--- config.mk ---
export PLATFORM = ihp-sg13g2
export DESIGN_NAME = im_loader
export DESIGN_NICKNAME = d
export VERILOG_FILES = /design/src/rtl/im_loader.sv
export SDC_FILE = /design/constraint.sdc
export NUM_CORES = 1
export LEC_CHECK = 0
export ABC_AREA = 1
export BUFFER_PORTS_ARGS = -buffer_cell sg13g2_buf_2
export CAP_MARGIN = 10
export CORE_UTILIZATION = 57
export CTS_BUF_LIST = sg13g2_buf_16
export DETAILED_ROUTE_END_ITERATION = 8
export GPL_TIMING_DRIVEN = 0
export PLACE_DENSITY = 0.81
export SLEW_MARGIN = 20
export SYNTH_ARGS = -nofsm -noshare
export SYNTH_HDL_FRONTEND = slang
export SYNTH_SLANG_ARGS = --single-unit
--- constraint.sdc ---
create_clock -name clk -period 5.5 [get_ports clk]
set_input_delay 1.1 -clock clk [delete_from_list [all_inputs] [get_ports clk]]
set_output_delay 1.1 -clock clk [all_outputs]
set_load 0.01 [all_outputs]
--- src/rtl/im_loader.sv ---
// im_loader: boot-time program loader for the SISC core.
// Accepts a byte stream (16-bit big-endian length, then big-endian 32-bit
// words), writes each word into instruction memory at consecutive addresses
// from BASE_ADDR and holds the core in reset until the load completes.
module im_loader #(
    parameter logic [15:0] BASE_ADDR = 16'h0000,
    parameter int unsigned MAX_WORDS = 1024,
    parameter int unsigned TIMEOUT   = 1000
) (
    input  logic        clk,
    input  logic        rst,
    input  logic        start,
    input  logic [7:0]  rx_data,
    input  logic        rx_valid,
    output logic        rx_ready,
    output logic        im_we,
    output logic [15:0] im_addr,
    output logic [31:0] im_wdata,
    output logic        cpu_rst_f,
    output logic        loading,
    output logic        done,
    output logic        err,
    output logic [15:0] words_loaded
);

    // Idle counter must be able to hold TIMEOUT itself.
    localparam int CW = (TIMEOUT < 2) ? 1 : $clog2(TIMEOUT + 1);
    localparam logic [CW-1:0] TIMEOUT_C = CW'(TIMEOUT);
    // 17 bits so MAX_WORDS = 65536 is representable.
    localparam logic [16:0] MAX_WORDS_C = 17'(MAX_WORDS);

    localparam logic [2:0] ST_IDLE   = 3'd0;
    localparam logic [2:0] ST_LEN_HI = 3'd1;
    localparam logic [2:0] ST_LEN_LO = 3'd2;
    localparam logic [2:0] ST_DATA   = 3'd3;
    localparam logic [2:0] ST_FLUSH  = 3'd4;
    localparam logic [2:0] ST_DONE   = 3'd5;
    localparam logic [2:0] ST_ERR    = 3'd6;

    logic [2:0]    state_q, state_d;
    logic [15:0]   len_q, len_d;          // program length in words
    logic [1:0]    byte_idx_q, byte_idx_d; // position within current word
    logic [23:0]   shift_q, shift_d;      // first three bytes of current word
    logic [31:0]   wdata_q, wdata_d;      // word presented on im_wdata
    logic          we_q, we_d;            // one-cycle write strobe
    logic [15:0]   words_q, words_d;      // words actually written
    logic [15:0]   cap_q, cap_d;          // words fully assembled so far
    logic [CW-1:0] idle_q, idle_d;        // consecutive cycles without a byte

    logic          rdy_w;
    logic          accept_w;
    logic [15:0]   len_full_w;
    logic [15:0]   cap_inc_w;

    // Byte handshake is only open while the length or data is being received.
    always_comb begin
        rdy_w = (state_q == ST_LEN_HI) || (state_q == ST_LEN_LO) || (state_q == ST_DATA);
    end

    assign accept_w   = rx_valid && rdy_w;
    assign len_full_w = {len_q[15:8], rx_data};
    assign cap_inc_w  = cap_q + 16'd1;

    // Next-state logic: framing, word assembly, write scheduling and timeout.
    always_comb begin
        state_d    = state_q;
        len_d      = len_q;
        byte_idx_d = byte_idx_q;
        shift_d    = shift_q;
        wdata_d    = wdata_q;
        we_d       = 1'b0;
        words_d    = words_q;
        cap_d      = cap_q;
        idle_d     = idle_q;

        // The write counter advances at the end of every write cycle, which
        // keeps im_addr pointing at the word being written during the strobe.
        if (we_q) begin
            words_d = words_q + 16'd1;
        end

        case (state_q)
            ST_IDLE, ST_DONE, ST_ERR: begin
                if (start) begin
                    state_d    = ST_LEN_HI;
                    words_d    = 16'd0;
                    cap_d      = 16'd0;
                    idle_d     = '0;
                    byte_idx_d = 2'd0;
                end
            end

            ST_LEN_HI: begin
                if (accept_w) begin
                    len_d[15:8] = rx_data;
                    state_d     = ST_LEN_LO;
                end
            end

            ST_LEN_LO: begin
                if (accept_w) begin
                    len_d      = len_full_w;
                    byte_idx_d = 2'd0;
                    if ((len_full_w == 16'd0) || ({1'b0, len_full_w} > MAX_WORDS_C)) begin
                        state_d = ST_ERR;
                    end else begin
                        state_d = ST_DATA;
                    end
                end
            end

            ST_DATA: begin
                if (accept_w) begin
                    if (byte_idx_q == 2'd3) begin
                        // Word complete: present it and strobe on the next cycle.
                        wdata_d    = {shift_q, rx_data};
                        we_d       = 1'b1;
                        byte_idx_d = 2'd0;
                        cap_d      = cap_inc_w;
                        if (cap_inc_w == len_q) begin
                            state_d = ST_FLUSH;
                        end
                    end else begin
                        shift_d    = {shift_q[15:0], rx_data};
                        byte_idx_d = byte_idx_q + 2'd1;
                    end
                end
            end

            ST_FLUSH: begin
                // The final word's strobe is active during this cycle.
                state_d = ST_DONE;
            end

            default: begin
                state_d = ST_IDLE;
            end
        endcase

        // Stall detection while the loader is waiting for bytes. A partial
        // word held in the shift register is simply abandoned on timeout.
        if (rdy_w) begin
            if (accept_w) begin
                idle_d = '0;
            end else begin
                idle_d = idle_q + 1'b1;
                if (idle_d == TIMEOUT_C) begin
                    state_d = ST_ERR;
                end
            end
        end
    end

    // State registers with synchronous reset; reset abandons any load in flight.
    always_ff @(posedge clk) begin
        if (rst) begin
            state_q    <= ST_IDLE;
            len_q      <= 16'd0;
            byte_idx_q <= 2'd0;
            shift_q    <= 24'd0;
            wdata_q    <= 32'd0;
            we_q       <= 1'b0;
            words_q    <= 16'd0;
            cap_q      <= 16'd0;
            idle_q     <= '0;
        end else begin
            state_q    <= state_d;
            len_q      <= len_d;
            byte_idx_q <= byte_idx_d;
            shift_q    <= shift_d;
            wdata_q    <= wdata_d;
            we_q       <= we_d;
            words_q    <= words_d;
            cap_q      <= cap_d;
            idle_q     <= idle_d;
        end
    end

    // Status outputs decode directly from the state; the core is released only in DONE.
    always_comb begin
        rx_ready     = rdy_w;
        loading      = rdy_w || (state_q == ST_FLUSH);
        done         = (state_q == ST_DONE);
        err          = (state_q == ST_ERR);
        cpu_rst_f    = (state_q == ST_DONE);
        im_we        = we_q;
        im_addr      = BASE_ADDR + words_q;
        im_wdata     = wdata_q;
        words_loaded = words_q;
    end

endmodule

==> impl_metrics.json, run 1 <==
{
  "status": "finished with violations",
  "violations": "max-fanout violations",
  "grt_use_total": 0.117,
  "avgSynthCellArea_um2": 15.2,
  "pin_count": 82,
  "n_antenna_cell": 0,
  "cpMaxStageDelayCell": "nand3_1",
  "via_count": 5757,
  "grt_setup_unrepaired": "false",
  "dr.pass1.iters": 5,
  "cts_made_buffers": 49,
  "initial_utilization": 0.594,
  "antenna_found_initial": 0,
  "maxSlewHeadroom": 0.880,
  "slowest_delay_ns": 0.18,
  "ir_drop_uv": 3210,
  "overflow": 0,
  "totalWireLength_mm": 25.2,
  "nNetsFinal": 998,
  "synthToLayoutAreaGrowth_pct": 38.0,
  "required_ns": 5.64,
  "syn_inst": 705,
  "drive_gt1_frac": 0.155,
  "core_area_mm2": 0.0181,
  "synth_area_mm2": 0.0107,
  "critPathBufInv": 1,
  "via_per_inst": 5.80,
  "synth_warnings": 1,
  "tns_ns": 0,
  "fin_ws_ns": 2.95,
  "die_area_mm2": 0.0297,
  "drv_cap": 0,
  "seqCellArea_mm2": 0.00588,
  "fanout_violations": 1,
  "drtAntennaViolNets": 0,
  "wl_per_cell_um": 25.4,
  "synth.area.top_cells": "dfrbpq_1 (55%), a21oi_1 (7.3%), o21ai_1 (6.8%)",
  "drt-initial-drc-count": 620,
  "ys_seq_area_frac": 0.547,
  "path_cells": "buf_2, nor2b_1, nand3_1, nor2_1, nand2_1, nor2_1, nand2_1, nor2_1, nand2_1, nor2b_1, nand3_1, nor2b_1, nand3_1, nor2b_2, nand3_1, nand2_1, nand2_2, nand2_2, a21oi_2",
  "grt_max_degree": 17,
  "startpoint_type": "primary input",
  "cts_resized": 0,
  "synth_common_cells": "dfrbpq_1 (120), inv_1 (105), a21oi_1 (87)",
  "synth_top_cell_area_share": 0.547,
  "tapCellCount": 0,
  "fill_cells": 637,
  "cts.sinks": 120,
  "cts_root_buffer": "buf_16",
  "grt_pass1_vias": 5657,
  "cts_setup_buffers": 0,
  "yosysUniqueCellTypes": 30,
  "die_w_um": 172,
  "finalCritPeriodShare": 0.465,
  "cts_tree": "done",
  "grt_first_pass_wirelength_mm": 39.1,
  "powerDensity_mw_per_mm2": 202,
  "cp.arrival_ns": 2.70,
  "gp_congestion": 0.486,
  "synth_top_flop_cell": "dfrbpq_1",
  "drv_slew": 0,
  "yosys.cell_count.top_type": "dfrbpq_1",
  "worstHoldPathType": "flop to flop",
  "path_clk_slew_ns": 0.02,
  "dp_slack_ns": 2.76,
  "p_leak_nw": 338,
  "endpoint_kind": "flop",
  "htree_levels": 5,
  "portBuffers": 81,
  "cts_hold_buf": 0,
  "clock_latency_ns": 0.28,
  "fin_skew_ns": 0.00654,
  "die_y_um": 172,
  "multi_input_area_mm2": 0.00381,
  "post-route-drc-count": 0,
  "timing.fmax_ghz": 0.391,
  "synth_area_leader_cell": "dfrbpq_1",
  "finalHoldViolCount": 0,
  "critPathTopFamily": "simple AND/OR/NAND/NOR gates",
  "setup_viol": 0,
  "period_minus_slack_ns": 2.56,
  "cts_buffer_depth": 3,
  "row_count": 35,
  "path_max_fanout": 4,
  "yosys_register_bits": 120,
  "hpwl_mm": 17.3,
  "critPathKind": "primary input to flop",
  "worst_pin_slew_ns": 0.301
}
-- tightest hold or removal path, delay by kind of cell, from the launching register on --
family / cells / cell delay (ns)
simple gates: 1 / 0.03
flops: 1 / 0.17
compound gates: 1 / 0.05
-- layout by cell type (no fill, tap or decap), drive strengths merged --
| cell type | instances |
|---|---|
| xor2 | 4 |
| nor4 | 4 |
| and3 | 4 |
| o21ai | 80 |
| and2 | 3 |
| nor3 | 27 |
| inv | 116 |
| nand2b | 5 |
| nand2 | 87 |
| nand3 | 22 |
| a21o | 1 |
| nor2 | 56 |
| nand4 | 4 |
| buf | 212 |
| a22oi | 18 |
| tiehi | 120 |
| nor2b | 9 |
| a221oi | 1 |
| xnor2 | 10 |
| a21oi | 89 |
| dfrbpq | 120 |
-- logic make-up (layout without fill, tap and decap cells) --
family          count (synthesis)  in the layout  synth area share
simple gates                  221            221             0.171
compound gates                189            189             0.164
buf+inv                       160            328            0.0983
flops                         120            120             0.547
xor+xnor                       14             14            0.0189
other cells                     1            120          0.000675
-- stage by stage --
| stage | hold WS (ns) | util | instances | total power [mW] | area [um^2] |
|---|---|---|---|---|---|
| 2_1_floorplan | 0.265 | - | 824 | 1.25 | 11600 |
| 3_3_place_gp | 0.276 | 0.682 | 905 | 1.26 | 12300 |
| 3_5_place_dp | 0.284 | 0.694 | 935 | 1.27 | 12600 |
| 4_1_cts | 0.290 | 0.819 | 992 | 2.99 | 14800 |
| 5_1_grt | 0.298 | 0.819 | 992 | 3.05 | 14800 |
| 6_report | 0.287 | 0.819 | 992 | 2.99 | 14800 |
-- power by group --
group / total (mW) / internal [mW] / switching [mW]
Clock: 1.72 / 1.29 / 0.429
Sequential: 1.20 / 1.19 / 0.00282
Combinational: 0.0728 / 0.0188 / 0.0539
Total: 2.99 / 2.50 / 0.486
-- area by class of cell --
type                    count  share of cell area
clock inverters             8             0.00294
flip-flops and latches    120               0.396
tie cells                 120              0.0587
inverters                 108              0.0400
clock buffers              49               0.150
multi-input cells         424               0.257
plain buffers              52              0.0312
repair buffers            111              0.0642
-- metal layers --
layer   wire [um]  up-vias  share of wire  GRT usage
Metal1          -     2833              -          -
Metal2      13400     2571           0.53      0.316
Metal3       9870      351           0.39      0.163
Metal4       1970        2          0.078    0.00613
Metal5         29        -         0.0011          0
-- registers in the layout, summed over array words and instances (netlist names) --
| signal | flops |
|---|---|
| len_q | 16 |
| idle_q | 10 |
| im_wdata | 32 |
| shift_q | 24 |
| state_q | 3 |
| byte_idx_q | 2 |
| im_we | 1 |
| cap_q | 16 |
| words_loaded | 16 |
-- worst paths after layout --
kind                                 from    endpoint  slack, ns  cells after the start
worst min-delay path            idle_q[2]   idle_q[2]       0.29                      2
worst min register to register  idle_q[2]   idle_q[2]       0.29                      2
worst max register to register   cap_q[0]  state_q[1]       3.27                     17
worst max-delay path             rx_valid  state_q[1]       2.95                     19
Note: power is estimated with default switching activity, not from simulation.
==> inputs of run 2 (changes only) <==
==> constraint.sdc (replaced) <==
create_clock -name clk -period 2.4 [get_ports clk]
set_input_delay 0.48 -clock clk [delete_from_list [all_inputs] [get_ports clk]]
set_output_delay 0.48 -clock clk [all_outputs]
set_load 0.01 [all_outputs]
==> run 2 against run 1 <==
  * The flow still finishes with violations (max-fanout violations)
  * Core utilization up 0.13 points
  * Total power rose by 130%
  * Global-route usage did not move
  * Cell count rose by 0.30%
  * Clock-buffer cell count did not move
  * Sequential share of layout area fell by 0.063 points
  * Flip-flop and latch count unchanged
  * Register-to-register slack worse by 3.1 ns
  * Worst hold slack barely moved
  * Clock power grew 130%
  * Worst setup slack got worse by 2.8 ns
  * Largest cell class unchanged
==> impl_metrics.json, run 2 (same netlist as run 1, synthesis figures left out) <==
{
  "grt-busiest-layer": "Metal2",
  "endpoint_kind": "flop",
  "p_leak_nw": 338,
  "cts_made_buffers": 49,
  "dr.pass1.iters": 5,
  "whs_ns": 0.287,
  "timing.fmax_ghz": 0.449,
  "finalHoldViolCount": 0,
  "drive_gt1_frac": 0.156,
  "holdPathStages": 2,
  "use_metal3": 0.163,
  "slowest_delay_ns": 0.22,
  "dp_slack_ns": 0.272,
  "pin_count": 82,
  "period_minus_slack_ns": 2.23,
  "critPathKind": "flop to flop",
  "metal4_usage": 0.00613,
  "use_metal2": 0.316,
  "status": "finished with violations",
  "nNetsFinal": 1001,
  "finalCritPeriodShare": 0.928,
  "overflow": 0,
  "hold_path.startpoint": "idle_q[2]",
  "r2r_end": "state_q[1]",
  "final_cells": 995,
  "fin_skew_ns": 0.00558,
  "post-route-drc-count": 0,
  "htree_levels": 5,
  "die_y_um": 172,
  "initial_utilization": 0.594,
  "drv_cap": 0,
  "worstHoldPathType": "flop to flop",
  "row_count": 35,
  "die_w_um": 172,
  "min_to": "idle_q[2]",
  "setup_viol": 0,
  "largest_reg_flops": 32,
  "drtAntennaViolNets": 0,
  "grt_max_degree": 17,
  "fin_util": 0.821,
  "rrSetupSlack_ns": 0.17,
  "maxSlewHeadroom": 0.880,
  "clock_latency_ns": 0.28,
  "n_antenna_cell": 0,
  "wl_per_cell_um": 25.4,
  "path_clk_slew_ns": 0.02,
  "powerDensity_mw_per_mm2": 461,
  "grt_pass1_vias": 5657,
  "portBuffers": 81,
  "rr_startpoint": "cap_q[0]",
  "dp.cells": 935,
  "gp_congestion": 0.486,
  "cp.arrival_ns": 2.37,
  "worst_pin_slew_ns": 0.302,
  "cts.sinks": 120,
  "ir_drop_uv": 7340,
  "cts_resized": 0,
  "totalWireLength_mm": 25.3,
  "power_mw": 6.85,
  "fill_cells": 630,
  "cpMostUsedCell": "nand2_1",
  "required_ns": 2.55,
  "grt_use_total": 0.117,
  "cpMaxStageDelayCell": "dfrbpq_1",
  "drt-initial-drc-count": 530,
  "violations": "max-fanout violations",
  "tapCellCount": 0,
  "path_cells": "buf_16, nand3_1, buf_4, nor3_2, nand4_1, nor3_2, nand4_1, buf_2, buf_1, nand2_1, nand2_1, xnor2_1, nor2b_2, nand3_1, nand2_1, nand2_2, nand2_2, a21oi_2",
  "path_max_fanout": 8,
  "critPathBufInv": 4,
  "reg2reg_depth": 18,
  "grt_first_pass_wirelength_mm": 39.1,
  "cts_root_buffer": "buf_16",
  "drv_slew": 0,
  "hpwl_mm": 17.3,
  "fanout_violations": 1,
  "cts_buffer_depth": 3,
  "via_count": 5770,
  "cts_tree": "done",
  "antenna_found_initial": 0,
  "fin_ws_ns": 0.174,
  "core_area_mm2": 0.0181,
  "critPathTopFamily": "simple AND/OR/NAND/NOR gates",
  "die_area_mm2": 0.0297,
  "startpoint_type": "flop",
  "mostFrequentLayoutCells": "dfrbpq_1 (120), tiehi (120), inv_1 (113), a21oi_1 (87), buf_2 (82)",
  "via_per_inst": 5.80,
  "synthToLayoutAreaGrowth_pct": 38.2
}
[run 2: changes by cell type in the layout (fill, tap and decap cells not counted)]
cell and change:
buf_2 +1, buf_1 +2
[run 2: worst register-to-register path, stage by stage, from the launching register on]
cell and delay, ns:
dfrbpq_1 0.22, buf_16 0.10, nand3_1 0.07, buf_4 0.11
nor3_2 0.09, nand4_1 0.22, nor3_2 0.17, nand4_1 0.17
buf_2 0.12, buf_1 0.07, nand2_1 0.04, nand2_1 0.09
xnor2_1 0.10, nor2b_2 0.13, nand3_1 0.15, nand2_1 0.09
nand2_2 0.06, nand2_2 0.04, a21oi_2 0.05
[run 2: timing repair]
action,in CTS,in global routing
setup buffers,0,3
endpoints found under the setup margin,0,2
hold buffers,0,0
[run 2: per-layer routing]
layer	wire length (um)	vias to the layer above
Metal1	-	2840
Metal2	13400	2576
Metal3	9890	349
Metal4	2000	5
Metal5	29	-
[run 2: power breakdown]
group / switching [mW] / total, mW / internal (mW)
clock network: 0.984 / 3.95 / 2.96
registers: 0.00645 / 2.74 / 2.73
logic: 0.123 / 0.166 / 0.0431
total: 1.11 / 6.85 / 5.74
[run 2: through the flow]
stage                     cell area (um^2)   TNS, ns
after floorplan                      11600         0
after CTS                            14800         0
after global placement               12300         0
final                                14900         0
after global routing                 14900  -0.00417
after detailed placement             12600         0
[run 2: worst max-delay path by stage]
stage | cells after the start | end | startpoint
floorplan | 17 | state_q[1] | cap_q[0]
global placement | 19 | state_q[1] | rx_valid
detailed placement | 17 | state_q[1] | cap_q[0]
CTS | 17 | state_q[1] | cap_q[0]
global route | 18 | state_q[1] | cap_q[0]
finish | 18 | state_q[1] | cap_q[0]
[run 2: final cells by class]
cell class              count  area (um^2)  share of cell area
inverters                 108          593              0.0399
multi-input cells         424         3810               0.256
clock buffers              49         2220               0.150
clock inverters             8         43.5             0.00293
tie cells                 120          871              0.0586
plain buffers              52          463              0.0311
repair buffers            114          976              0.0657
flip-flops and latches    120         5880               0.396
==> inputs of run 3 (changes only) <==
--- a/config.mk
+++ b/config.mk
@@ -8,6 +8,7 @@
 export ABC_AREA = 1
 export BUFFER_PORTS_ARGS = -buffer_cell sg13g2_buf_2
 export CAP_MARGIN = 10
+export CORE_MARGIN = 30
 export CORE_UTILIZATION = 57
 export CTS_BUF_LIST = sg13g2_buf_16
 export DETAILED_ROUTE_END_ITERATION = 8
==> run 3 against run 2 <==
  * The run still ends with max-fanout violations unresolved
  * Register-to-register slack improved by 0.13 ns
  * Flip-flop and latch count did not move
  * Sequential share of layout area up 0.063 points
  * Worst setup slack gained 0.13 ns
  * Combinational power is essentially flat
  * Routed wire length decreased by 3.5%
  * Design area down 0.16%
  * Via count is 2.2% lower
  * Fmax up 6.2%
==> impl_metrics.json, run 3 (same netlist as run 1, synthesis figures left out) <==
{
  "n_antenna_cell": 0,
  "dr_wl_metal3_mm": 10.4,
  "die_y_um": 197,
  "portBuffers": 81,
  "fanout_violations": 1,
  "cts.sinks": 120,
  "overflow": 0,
  "dp_slack_ns": 0.299,
  "clock_latency_ns": 0.28,
  "row_count": 36,
  "holdPathStages": 2,
  "powerDensity_mw_per_mm2": 460,
  "totalWireLength_mm": 24.4,
  "cts_made_buffers": 49,
  "endpoint_kind": "flop",
  "rrSetupSlack_ns": 0.30,
  "dr_wl_metal4_mm": 1.57,
  "power_mw": 6.83,
  "cts_hold_buf": 0,
  "via_per_inst": 5.69,
  "path_clk_slew_ns": 0.02,
  "worstHoldPathType": "flop to flop",
  "required_ns": 2.55,
  "drt-initial-drc-count": 362,
  "hpwl_mm": 17.4,
  "fin_ws_ns": 0.304,
  "period_minus_slack_ns": 2.10,
  "htree_levels": 5,
  "via_count": 5644,
  "largest_reg_flops": 32,
  "drtAntennaViolNets": 0,
  "critPathKind": "flop to flop",
  "fin_skew_ns": 0.00573,
  "antenna_found_initial": 0,
  "mostFrequentLayoutCells": "dfrbpq_1 (120), tiehi (120), inv_1 (113), a21oi_1 (87), buf_2 (81)",
  "die_w_um": 197,
  "finalHoldViolCount": 0,
  "grt_pass1_vias": 5489,
  "maxSlewHeadroom": 0.871,
  "cts_resized": 0,
  "synthToLayoutAreaGrowth_pct": 38.0,
  "status": "finished with violations",
  "worst_pin_slew_ns": 0.324,
  "grt_max_degree": 17,
  "pin_count": 82,
  "violations": "max-fanout violations",
  "die_area_mm2": 0.0389,
  "cts_buffer_depth": 3,
  "tapCellCount": 0,
  "drive_gt1_frac": 0.155,
  "whs_ns": 0.283,
  "tns_ns": 0,
  "wl_metal2_mm": 12.4,
  "startpoint_type": "flop",
  "nNetsFinal": 998,
  "finalCritPeriodShare": 0.873,
  "cp.arrival_ns": 2.25,
  "grt_setup_unrepaired": "false",
  "p_leak_nw": 371,
  "ir_drop_uv": 7330,
  "setup_viol": 0,
  "grt_first_pass_wirelength_mm": 37.3,
  "initial_utilization": 0.577,
  "grt_use_total": 0.0843,
  "cts_root_buffer": "buf_16",
  "cts_setup_buffers": 0,
  "core_area_mm2": 0.0186,
  "drv_slew": 0,
  "wl_per_cell_um": 24.6,
  "gp_congestion": 0.538,
  "timing.fmax_ghz": 0.477,
  "post-route-drc-count": 0,
  "dr.pass1.iters": 5,
  "path_max_fanout": 8,
  "drv_cap": 0,
  "cts_tree": "done",
  "reg2reg_depth": 17
}
==> run 3: cell count changes in the layout (fill, tap and decap cells not counted) <==
cell	delta
buf_1	-2
buf_2	-1
==> run 3: worst max-delay path, cell delays in order, from the launching register on <==
cell and delay [ns]:
dfrbpq_1 0.20, buf_16 0.09, nand3_1 0.07, buf_4 0.10, nor3_2 0.09, nand4_1 0.23
nor3_2 0.15, nand4_1 0.24, nor2_2 0.13, nand3_1 0.14, nand2_2 0.07, nand2_2 0.05
nand2_2 0.03, nand3_1 0.16, nand2_1 0.08, nand2_2 0.05, nand2_2 0.04, a21oi_2 0.05
==> run 3: area by class of cell <==
class / count / area [um^2]
inverter: 108 / 593
clock inverter: 8 / 43.5
fill: 682 / 3780
timing repair buffer: 111 / 953
tie: 120 / 871
multi-input combinational: 424 / 3810
sequential: 120 / 5880
clock buffer: 49 / 2220
buffer: 52 / 463
==> run 3: report_power, final <==
part	total, mW	internal, mW	switching, mW
clock network	3.93	2.96	0.965
logic	0.163	0.0431	0.120
registers	2.74	2.73	0.00637
total	6.83	5.74	1.09
==> run 3: through the flow <==
step / area [um^2] / std cells / util
final: 14800 / 992 / 0.797
after global placement: 12300 / 905 / 0.663
after floorplan: 11600 / 824 / -
after CTS: 14800 / 992 / 0.797
after detailed placement: 12600 / 935 / 0.675
after global routing: 14800 / 992 / 0.797
==> run 3: final timing paths <==
check	startpoint	end
max	cap_q[0]	state_q[1]
min	im_wdata[3]	im_wdata[3]
max reg2reg	cap_q[0]	state_q[1]
min reg2reg	im_wdata[3]	im_wdata[3]
==> run 3: layer usage <==
| metal | GRT usage | vias up | part of all wire |
|---|---|---|---|
| Metal5 | 0 | - | 0.00061 |
| Metal4 | 0.00545 | 2 | 0.064 |
| Metal3 | 0.129 | 263 | 0.43 |
| Metal2 | 0.213 | 2546 | 0.51 |
| Metal1 | - | 2833 | - |
